### src/rtl/irq_pkg.sv
// Shared definitions for the interrupt sequencer: register map, TCON/ICAUSE fields,
// FSM encoding and the fixed-priority helper.
package irq_pkg;

  localparam logic [2:0] REG_TH     = 3'd0;
  localparam logic [2:0] REG_TL     = 3'd1;
  localparam logic [2:0] REG_TCON   = 3'd2;
  localparam logic [2:0] REG_IMASK  = 3'd3;
  localparam logic [2:0] REG_IPEND  = 3'd4;
  localparam logic [2:0] REG_ICAUSE = 3'd5;

  localparam int TCON_EN      = 0;
  localparam int TCON_IE      = 1;
  localparam int ICAUSE_VALID = 31;
  localparam int ICAUSE_ID_W  = 5;

  typedef enum logic [1:0] {
    ST_IDLE = 2'b00,
    ST_REQ  = 2'b01,
    ST_SVC  = 2'b10
  } state_e;

  // Index of the lowest set bit; bit 0 has the highest priority.
  function automatic logic [4:0] lowest_set(input logic [31:0] v);
    logic [4:0] idx;
    idx = 5'd0;
    for (int i = 31; i >= 0; i--) begin
      if (v[i]) idx = i[4:0];
    end
    return idx;
  endfunction

endpackage

### src/rtl/irq_timer.sv
// Free-running reload timer: TH reload, TL count, TCON control, and a one-cycle
// overflow pulse qualified by the timer interrupt enable.
module irq_timer
  import irq_pkg::*;
#(
  parameter logic [31:0] TH_RST = 32'h0000_0000
) (
  input  logic        clk,
  input  logic        reset,
  input  logic        th_we,
  input  logic        tl_we,
  input  logic        tcon_we,
  input  logic [31:0] wdata,
  output logic [31:0] th,
  output logic [31:0] tl,
  output logic [1:0]  tcon,
  output logic        tim_ovf
);

  logic [31:0] th_q, th_d;
  logic [31:0] tl_q, tl_d;
  logic [1:0]  tcon_q, tcon_d;

  // Next-state for reload, count and control; a bus write to TL beats counting.
  always_comb begin
    th_d   = th_q;
    tl_d   = tl_q;
    tcon_d = tcon_q;
    if (th_we) begin
      th_d = wdata;
    end else begin
      th_d = th_q;
    end
    if (tcon_we) begin
      tcon_d = wdata[1:0];
    end else begin
      tcon_d = tcon_q;
    end
    if (tl_we) begin
      tl_d = wdata;
    end else if (tcon_q[TCON_EN]) begin
      if (tl_q == 32'hFFFF_FFFF) begin
        tl_d = th_q;
      end else begin
        tl_d = tl_q + 32'd1;
      end
    end else begin
      tl_d = tl_q;
    end
  end

  // Timer register bank.
  always_ff @(posedge clk) begin
    if (reset) begin
      th_q   <= TH_RST;
      tl_q   <= 32'h0000_0000;
      tcon_q <= 2'b00;
    end else begin
      th_q   <= th_d;
      tl_q   <= tl_d;
      tcon_q <= tcon_d;
    end
  end

  assign th      = th_q;
  assign tl      = tl_q;
  assign tcon    = tcon_q;
  assign tim_ovf = tcon_q[TCON_EN] & tcon_q[TCON_IE] & (tl_q == 32'hFFFF_FFFF);

endmodule

### src/rtl/irq_ctrl.sv
// Interrupt sequencer: pending/mask registers, fixed-priority winner, request FSM
// with ack/eret handshake, and the memory-mapped register decode.
module irq_ctrl
  import irq_pkg::*;
#(
  parameter int          N_EXT  = 3,
  parameter logic [31:0] TH_RST = 32'h0000_0000
) (
  input  logic             clk,
  input  logic             reset,
  input  logic [N_EXT-1:0] src_irq,
  input  logic             cs,
  input  logic [4:0]       addr,
  input  logic             wr,
  input  logic [31:0]      wdata,
  output logic [31:0]      rdata,
  input  logic             kernel,
  input  logic             irq_ack,
  input  logic             eret,
  output logic             irq
);

  localparam int NS = N_EXT + 1;

  logic [2:0]       reg_idx;
  logic             bus_we;
  logic [31:0]      th, tl;
  logic [1:0]       tcon;
  logic             tim_ovf;

  logic [N_EXT-1:0] src_sync_q, src_prev_q, src_edge;
  logic [NS-1:0]    ipend_q, ipend_d;
  logic [NS-1:0]    imask_q, imask_d;
  logic [NS-1:0]    act;
  logic [4:0]       winner;

  state_e           state_q, state_d;
  logic             irq_q, irq_d;
  logic             icause_valid_q, icause_valid_d;
  logic [4:0]       icause_id_q, icause_id_d;

  logic             unused_addr_bits;
  assign unused_addr_bits = ^addr[1:0];

  assign reg_idx = addr[4:2];
  assign bus_we  = cs & wr;

  irq_timer #(.TH_RST(TH_RST)) u_timer (
    .clk     (clk),
    .reset   (reset),
    .th_we   (bus_we && (reg_idx == REG_TH)),
    .tl_we   (bus_we && (reg_idx == REG_TL)),
    .tcon_we (bus_we && (reg_idx == REG_TCON)),
    .wdata   (wdata),
    .th      (th),
    .tl      (tl),
    .tcon    (tcon),
    .tim_ovf (tim_ovf)
  );

  assign src_edge = src_sync_q & ~src_prev_q;
  assign act      = ipend_q & imask_q;
  assign winner   = lowest_set({{(32-NS){1'b0}}, act});

  // Pending and mask update; a set in the same cycle as a W1C keeps the bit.
  always_comb begin
    ipend_d = ipend_q;
    imask_d = imask_q;
    if (bus_we && (reg_idx == REG_IPEND)) begin
      ipend_d = ipend_q & ~wdata[NS-1:0];
    end else begin
      ipend_d = ipend_q;
    end
    ipend_d = ipend_d | {src_edge, tim_ovf};
    if (bus_we && (reg_idx == REG_IMASK)) begin
      imask_d = wdata[NS-1:0];
    end else begin
      imask_d = imask_q;
    end
  end

  // Request FSM and cause latch; irq follows the next state so it is a clean flop.
  always_comb begin
    state_d        = state_q;
    icause_valid_d = icause_valid_q;
    icause_id_d    = icause_id_q;
    case (state_q)
      ST_IDLE: begin
        if ((|act) && !kernel) begin
          state_d = ST_REQ;
        end else begin
          state_d = ST_IDLE;
        end
      end
      ST_REQ: begin
        if (irq_ack) begin
          state_d        = ST_SVC;
          icause_valid_d = 1'b1;
          icause_id_d    = winner;
        end else if (!(|act) || kernel) begin
          state_d = ST_IDLE;
        end else begin
          state_d = ST_REQ;
        end
      end
      ST_SVC: begin
        if (eret) begin
          state_d        = ST_IDLE;
          icause_valid_d = 1'b0;
        end else begin
          state_d = ST_SVC;
        end
      end
      default: begin
        state_d = ST_IDLE;
      end
    endcase
    irq_d = (state_d == ST_REQ);
  end

  // Control state, source synchronisers and interrupt registers.
  always_ff @(posedge clk) begin
    if (reset) begin
      state_q        <= ST_IDLE;
      irq_q          <= 1'b0;
      icause_valid_q <= 1'b0;
      icause_id_q    <= 5'd0;
      ipend_q        <= {NS{1'b0}};
      imask_q        <= {NS{1'b0}};
      src_sync_q     <= {N_EXT{1'b0}};
      src_prev_q     <= {N_EXT{1'b0}};
    end else begin
      state_q        <= state_d;
      irq_q          <= irq_d;
      icause_valid_q <= icause_valid_d;
      icause_id_q    <= icause_id_d;
      ipend_q        <= ipend_d;
      imask_q        <= imask_d;
      src_sync_q     <= src_irq;
      src_prev_q     <= src_sync_q;
    end
  end

  assign irq = irq_q;

  // Combinational read mux; unmapped offsets and cs=0 read as zero.
  always_comb begin
    rdata = 32'h0000_0000;
    if (cs) begin
      case (reg_idx)
        REG_TH:     rdata = th;
        REG_TL:     rdata = tl;
        REG_TCON:   rdata = {30'd0, tcon};
        REG_IMASK:  rdata = {{(32-NS){1'b0}}, imask_q};
        REG_IPEND:  rdata = {{(32-NS){1'b0}}, ipend_q};
        REG_ICAUSE: rdata = {icause_valid_q, 26'd0, icause_id_q};
        default:    rdata = 32'h0000_0000;
      endcase
    end else begin
      rdata = 32'h0000_0000;
    end
  end

endmodule

### config.mk
export PLATFORM = ihp-sg13g2
export DESIGN_NAME = irq_ctrl
export DESIGN_NICKNAME = d
export VERILOG_FILES = /design/src/rtl/irq_pkg.sv /design/src/rtl/irq_timer.sv /design/src/rtl/irq_ctrl.sv
export SDC_FILE = /design/constraint.sdc
export NUM_CORES = 1
export LEC_CHECK = 0
export BUFFER_PORTS_ARGS = -buffer_cell sg13g2_buf_2
export CAP_MARGIN = 10
export CORE_MARGIN = 25
export CORE_UTILIZATION = 55
export CTS_CLUSTER_SIZE = 7
export DETAILED_ROUTE_END_ITERATION = 6
export PLACE_DENSITY = 0.8
export REMOVE_ABC_BUFFERS = 1
export SKIP_CTS_REPAIR_TIMING = 1
export SLEW_MARGIN = 5
export SYNTH_ARGS = -nofsm -noshare
export SYNTH_HDL_FRONTEND = slang
export SYNTH_SLANG_ARGS = --single-unit
### constraint.sdc
create_clock -name clk -period 4 [get_ports clk]
set_input_delay 0.2 -clock clk [delete_from_list [all_inputs] [get_ports clk]]
set_output_delay 0.2 -clock clk [all_outputs]
set_load 0.01 [all_outputs]
* Word-level counts from Yosys, hierarchy flattened *
Index checks and enable logic that the tools add are counted.

word-level totals
  bits in registers = 89
  input port bits = 47
  logic and storage cells = 66

operators by class
  $add $sub $neg = 1
  eq/ne operators = 11
  mux-type cells = 18
  bitwise operators = 9
  reductions and logical operators = 16

operators by type and width
  kind                                                             number
  32-bit case mux with 6 select lines                              1
  32-bit 2-to-1 mux                                                4
  32-bit by 1-bit adder with 32-bit output, second input constant  1
  32-bit == test, second input constant                            1
  5-bit 2-to-1 mux                                                 3
  4-bit bitwise AND                                                2
  3-bit by 2-bit == test with 1-bit output, second input constant  2
  3-bit == test, second input constant                             2
  1-bit logical AND                                                6
  2-bit 2-to-1 mux                                                 3
  2-bit case mux with 3 select lines                               1
  2-bit by 1-bit == test with 1-bit output, second input constant  2
  1-bit 2-to-1 mux                                                 4
  4-bit 2-to-1 mux                                                 1
  2-bit != test, second input constant                             2
  4-bit NOT                                                        1
  4-bit OR                                                         1
  2-bit nonzero test                                               2
  4-bit OR reduction                                               1
  1-bit bitwise AND                                                3
  3-bit bitwise AND                                                1
  3-bit by 1-bit == test with 1-bit output, second input constant  1
  3-bit zero test                                                  1
  3-bit NOT                                                        1
  other kinds (7)                                                  8

* Longest topological paths before layout *
  depth after elaboration = 8
  mapped depth = 9
  mapped depth without buffers = 5

* Cells and area by module *
Synthesis repeated with hierarchy kept, for this count alone.

second synthesis, totals
  cells, all modules = 649
  area total of the unflattened synthesis = 9732.8 µm²

by module, submodules not included
  module     instances  cells an instance  area each (µm²)  seq. area each (µm²)
  irq_timer  1          465                7143.1           3233.3
  irq_ctrl   1          184                2589.7           930.8

* Worst setup path before layout *
No wires, ideal clock.

  kind = register to register
  start = register u_timer.tl_q[0], in the netlist u_timer.tl[0]
  end = register u_timer.tl_q[23], in the netlist u_timer.tl[23]
  setup time = 138 ps
  arrival time = 1201 ps
  path slack = 2661 ps
  cell stages (with the launch flop) = 9
  path buffers = 3
  path through = dfrbpq_1 -> buf_4 -> and4_1 -> buf_4 -> and4_1 -> buf_8 -> and4_1 -> mux2_1 -> a221oi_1

on the way
  word-level cells in the longest chain between the ends = 4

ends and longest elaborated chain
  what                                                                               RTL line                          source
  start, declared                                                                    irq_timer.sv:21                   logic [31:0] tl_q, tl_d;
  start signal, assigned                                                             irq_timer.sv:60                   tl_q <= tl_d;
  32-bit by 1-bit adder with 32-bit output / 32-bit == test (equally long branches)  irq_timer.sv:45, irq_timer.sv:42
  32-bit 2-to-1 mux (*)                                                              irq_timer.sv:42                   if (tl_q == 32'hFFFF_FFFF) begin
  32-bit 2-to-1 mux (*)                                                              irq_timer.sv:41                   end else if (tcon_q[TCON_EN]) begin
  32-bit 2-to-1 mux (*)                                                              irq_timer.sv:39                   if (tl_we) begin

Mark *: on every way between the ends. The rest lies on a longest branch, timed or not. The select of a mux whose other input is x is not followed.
A chain may end at the register's enable or synchronous reset.

* Worst setup path in the final report *
  start = register u_timer.tl_q[18], in the netlist u_timer.tl[18]
  end = register u_timer.tl_q[5], in the netlist u_timer.tl[5]

on the way
  word-level cells in the longest chain between the ends = 4

ends and longest elaborated chain
  what               RTL line
  32-bit == test     irq_timer.sv:42
  32-bit 2-to-1 mux  irq_timer.sv:42
  32-bit 2-to-1 mux  irq_timer.sv:41
  32-bit 2-to-1 mux  irq_timer.sv:39

Every way passes these cells. The select of a mux whose other input is x is not followed.

==> flow_results.xml <==
<?xml version="1.0" encoding="UTF-8"?>
<metrics>
  <group name="clocking">
    <metric name="clk_latency" unit="ns">0.34</metric>
    <metric name="tritoncts_buffer_count" unit="">17</metric>
    <metric name="cts_max_path_buffers" unit="">2</metric>
    <metric name="cts_sinks" unit="">85</metric>
    <metric name="cts_max_level" unit="">4</metric>
    <metric name="clkTransAtPathRegs" unit="ns">0.04</metric>
    <metric name="clock_tree_from_tritoncts" unit="">done</metric>
    <metric name="clock-root-buffer" unit="">sg13g2_buf_4</metric>
  </group>
  <group name="layout">
    <metric name="syn_to_final_growth" unit="%">17.12</metric>
    <metric name="layout_commonest_cell" unit="">sg13g2_nand2_1</metric>
    <metric name="final_net_count" unit="">904</metric>
    <metric name="drive_gt1_share" unit="%">11.55</metric>
    <metric name="insertedDiodeCount" unit="">0</metric>
    <metric name="final_cell_mix" unit="">99 x sg13g2_nand2_1, 85 x sg13g2_dfrbpq_1, 85 x sg13g2_tiehi</metric>
  </group>
  <group name="detailed_routing">
    <metric name="drt-vias-per-instance" unit="">6.359</metric>
    <metric name="wirelength_metal2" unit="µm">12050</metric>
    <metric name="dr_wl_metal3" unit="µm">9714</metric>
    <metric name="post_route_drc_violation_count" unit="">0</metric>
    <metric name="wl_metal4" unit="µm">1117</metric>
    <metric name="antenna_left" unit="">0</metric>
    <metric name="routed_wire_length_per_instance" unit="µm">26.48</metric>
    <metric name="drt_iter0_markers" unit="">463</metric>
    <metric name="routed-via-count" unit="">5507</metric>
    <metric name="wl" unit="µm">22930</metric>
    <metric name="first_pass_iters" unit="">5</metric>
  </group>
  <group name="timing">
    <metric name="finalCriticalPeriod" unit="ns">1.855</metric>
    <metric name="rsz0062_at_grt" unit="">false</metric>
    <metric name="fanout_violations" unit="">1</metric>
    <metric name="slew_headroom" unit="%">84.33</metric>
    <metric name="timing_worst_slew_pin_value" unit="ns">0.3930</metric>
    <metric name="maxClockFrequency" unit="MHz">539.2</metric>
    <metric name="final-hold-violation-count" unit="">0</metric>
    <metric name="timing.final.max_slew_violations" unit="">0</metric>
    <metric name="finClkSkew" unit="ns">0.008284</metric>
    <metric name="final_min_period_over_clock_period" unit="%">46.37</metric>
    <metric name="post_route_worst_hold_slack" unit="ns">0.03650</metric>
    <metric name="final.setup.tns" unit="ns">0</metric>
    <metric name="report.final.setup_viol" unit="">0</metric>
  </group>
  <group name="floorplanning">
    <metric name="floorplan.die.width" unit="µm">183.6</metric>
    <metric name="floorplan.core_area" unit="µm²">17090</metric>
    <metric name="tapCellCount" unit="">0</metric>
    <metric name="num_rows" unit="">34</metric>
    <metric name="dieArea" unit="µm²">33710</metric>
    <metric name="initial_util" unit="%">57.44</metric>
    <metric name="dieHeight" unit="µm">183.6</metric>
    <metric name="i_o_pins" unit="">80</metric>
  </group>
  <group name="setup_path">
    <metric name="peak_per_stage_delay_on_the_critical_path" unit="ns">0.35</metric>
    <metric name="critPathArrivalTime" unit="ns">2.04</metric>
    <metric name="crit_slowest_cell" unit="">sg13g2_nor4_2</metric>
    <metric name="critPathKind" unit="">reg2reg</metric>
    <metric name="timing.critical_path.fanout_max" unit="">8</metric>
    <metric name="worst_setup_path_end_kind" unit="">register</metric>
    <metric name="cpLargestDelayFamily" unit="">simple AND/OR/NAND/NOR gates</metric>
    <metric name="crit_chain" unit="">nand4_1 -&gt; nor4_2 -&gt; and3_2 -&gt; buf_1 -&gt; nand2_1 -&gt; a221oi_1</metric>
    <metric name="critPathLaunchType" unit="">register</metric>
    <metric name="data_required_time_of_the_worst_path" unit="ns">4.18</metric>
    <metric name="cp_num_buf_inv" unit="">1</metric>
  </group>
  <group name="logic_synthesis">
    <metric name="dominantRegCellSynth" unit="">sg13g2_dfrbpq_1</metric>
    <metric name="synth-seq-area-share" unit="%">42.43</metric>
    <metric name="synth.avg_cell_area" unit="µm²">14.54</metric>
    <metric name="yosys.cell_types.count" unit="">31</metric>
    <metric name="syn-cell-area" unit="µm²">9816</metric>
    <metric name="ys_warn_count" unit="">1</metric>
    <metric name="yosys_register_bits" unit="">85</metric>
    <metric name="synthCells" unit="">675</metric>
  </group>
  <group name="hold_path">
    <metric name="hp-class" unit="">in2reg</metric>
  </group>
  <group name="global_route">
    <metric name="global_route.overflow_total" unit="">0</metric>
    <metric name="grt_use_total" unit="%">9.199</metric>
    <metric name="grt_antenna_before_repair" unit="">0</metric>
    <metric name="grt_pass1_vias" unit="">5446</metric>
    <metric name="global_route_wire_length_before_repair" unit="µm">36300</metric>
    <metric name="grt_max_degree" unit="">17</metric>
  </group>
  <group name="status">
    <metric name="outcome" unit="">finished, violations left</metric>
    <metric name="failed_checks" unit="">max-fanout violations</metric>
  </group>
  <group name="power_and_ir_drop">
    <metric name="irDropWorstVdd" unit="V">0.005875</metric>
    <metric name="power-per-cell-area" unit="nW/µm²">158.3</metric>
    <metric name="p_leak" unit="µW">0.3937</metric>
  </group>
  <group name="placed_design">
    <metric name="io_buffers" unit="">77</metric>
    <metric name="dp.final_hpwl" unit="µm">17790</metric>
    <metric name="gp_congestion" unit="">0.5095</metric>
  </group>
  <group name="run">
    <metric name="drv.max_cap_violation_count" unit="">0</metric>
  </group>
</metrics>
## power breakdown
group / internal [µW] / switching, µW
logic: 35.2 / 61.9
clock network: 310 / 236
registers: 1170 / 9.84
## final cells by class
cell class	instances	area, µm²
clock buffers	17	391.9
clock inverters	11	59.88
fillers	898	5592
inverters	12	65.32
multi-input cells	510	4971
flip-flops and latches	85	4164
tie cells	85	616.9
repair buffers	146	1227
## routing by layer
layer   vias to the layer above  track usage [%]  share of wire [%]
Metal1                     2762                -                  -
Metal2                     2502            23.96                 53
Metal3                      236            13.92                 42
Metal4                        7          0.02657                4.9
Metal5                        -                0               0.20
## path summary, 6_finish.rpt
path	depth (start not counted)	slack, ns	from	end
setup / recovery	6	2.15	u_timer.tl[18]	u_timer.tl[5]
hold reg to reg	1	0.28	src_sync_q[2]	src_prev_q[2]
hold / removal	2	0.04	irq_ack	state_q[0]
setup reg to reg	6	2.15	u_timer.tl[18]	u_timer.tl[5]
## kinds of logic (layout without fill, tap and decap cells)
group	count (synthesis)	in the layout	share of synthesized area (%)
AOI/OAI and AO/OA	169	169	17.90
and+or+nand+nor	320	320	28.97
buffers and inverters	79	186	6.859
xor gates and xnor gates	3	3	0.4437
muxes	18	18	3.328
DFF	85	85	42.43
other	1	85	0.07395
## cells in the mapped netlist, types with 15 or more instances
| master | count | area share [%] |
|---|---|---|
| sg13g2_mux2_1 | 18 | 3.3 |
| sg13g2_nand4_1 | 16 | 1.8 |
| sg13g2_o21ai_1 | 32 | 3.0 |
| sg13g2_nor2_1 | 65 | 4.8 |
| sg13g2_nor3_1 | 21 | 1.9 |
| sg13g2_and2_1 | 18 | 1.7 |
| sg13g2_nand2_1 | 99 | 7.3 |
| sg13g2_dfrbpq_1 | 85 | 42 |
| sg13g2_buf_1 | 44 | 3.3 |
| sg13g2_buf_2 | 15 | 1.4 |
| sg13g2_a21oi_1 | 66 | 6.1 |
| sg13g2_nand3_1 | 25 | 2.3 |
| sg13g2_a221oi_1 | 23 | 3.4 |
| sg13g2_a22oi_1 | 41 | 4.5 |
## through the flow
step / utilization [%] / setup WS [ns] / cells / area (µm²) / power [µW]
after CTS: 66.99 / 2.179 / 863 / 11450 / 1823
after global routing: 67.28 / 1.991 / 866 / 11500 / 1879
after detailed placement: 64.34 / 2.167 / 835 / 11000 / 1281
after floorplan: - / 1.724 / 692 / 9818 / 1227
after global placement: 64.34 / 2.223 / 835 / 11000 / 1277
final: 67.28 / 2.145 / 866 / 11500 / 1820
## registers in the layout (all words and copies together), names as in the netlist, 3 cells and up
signal and count:
u_timer.th 32, src_prev_q 3, ipend_q 4, imask_q 4, src_sync_q 3, u_timer.tl 32
Note: power is estimated with default switching activity, not from simulation.
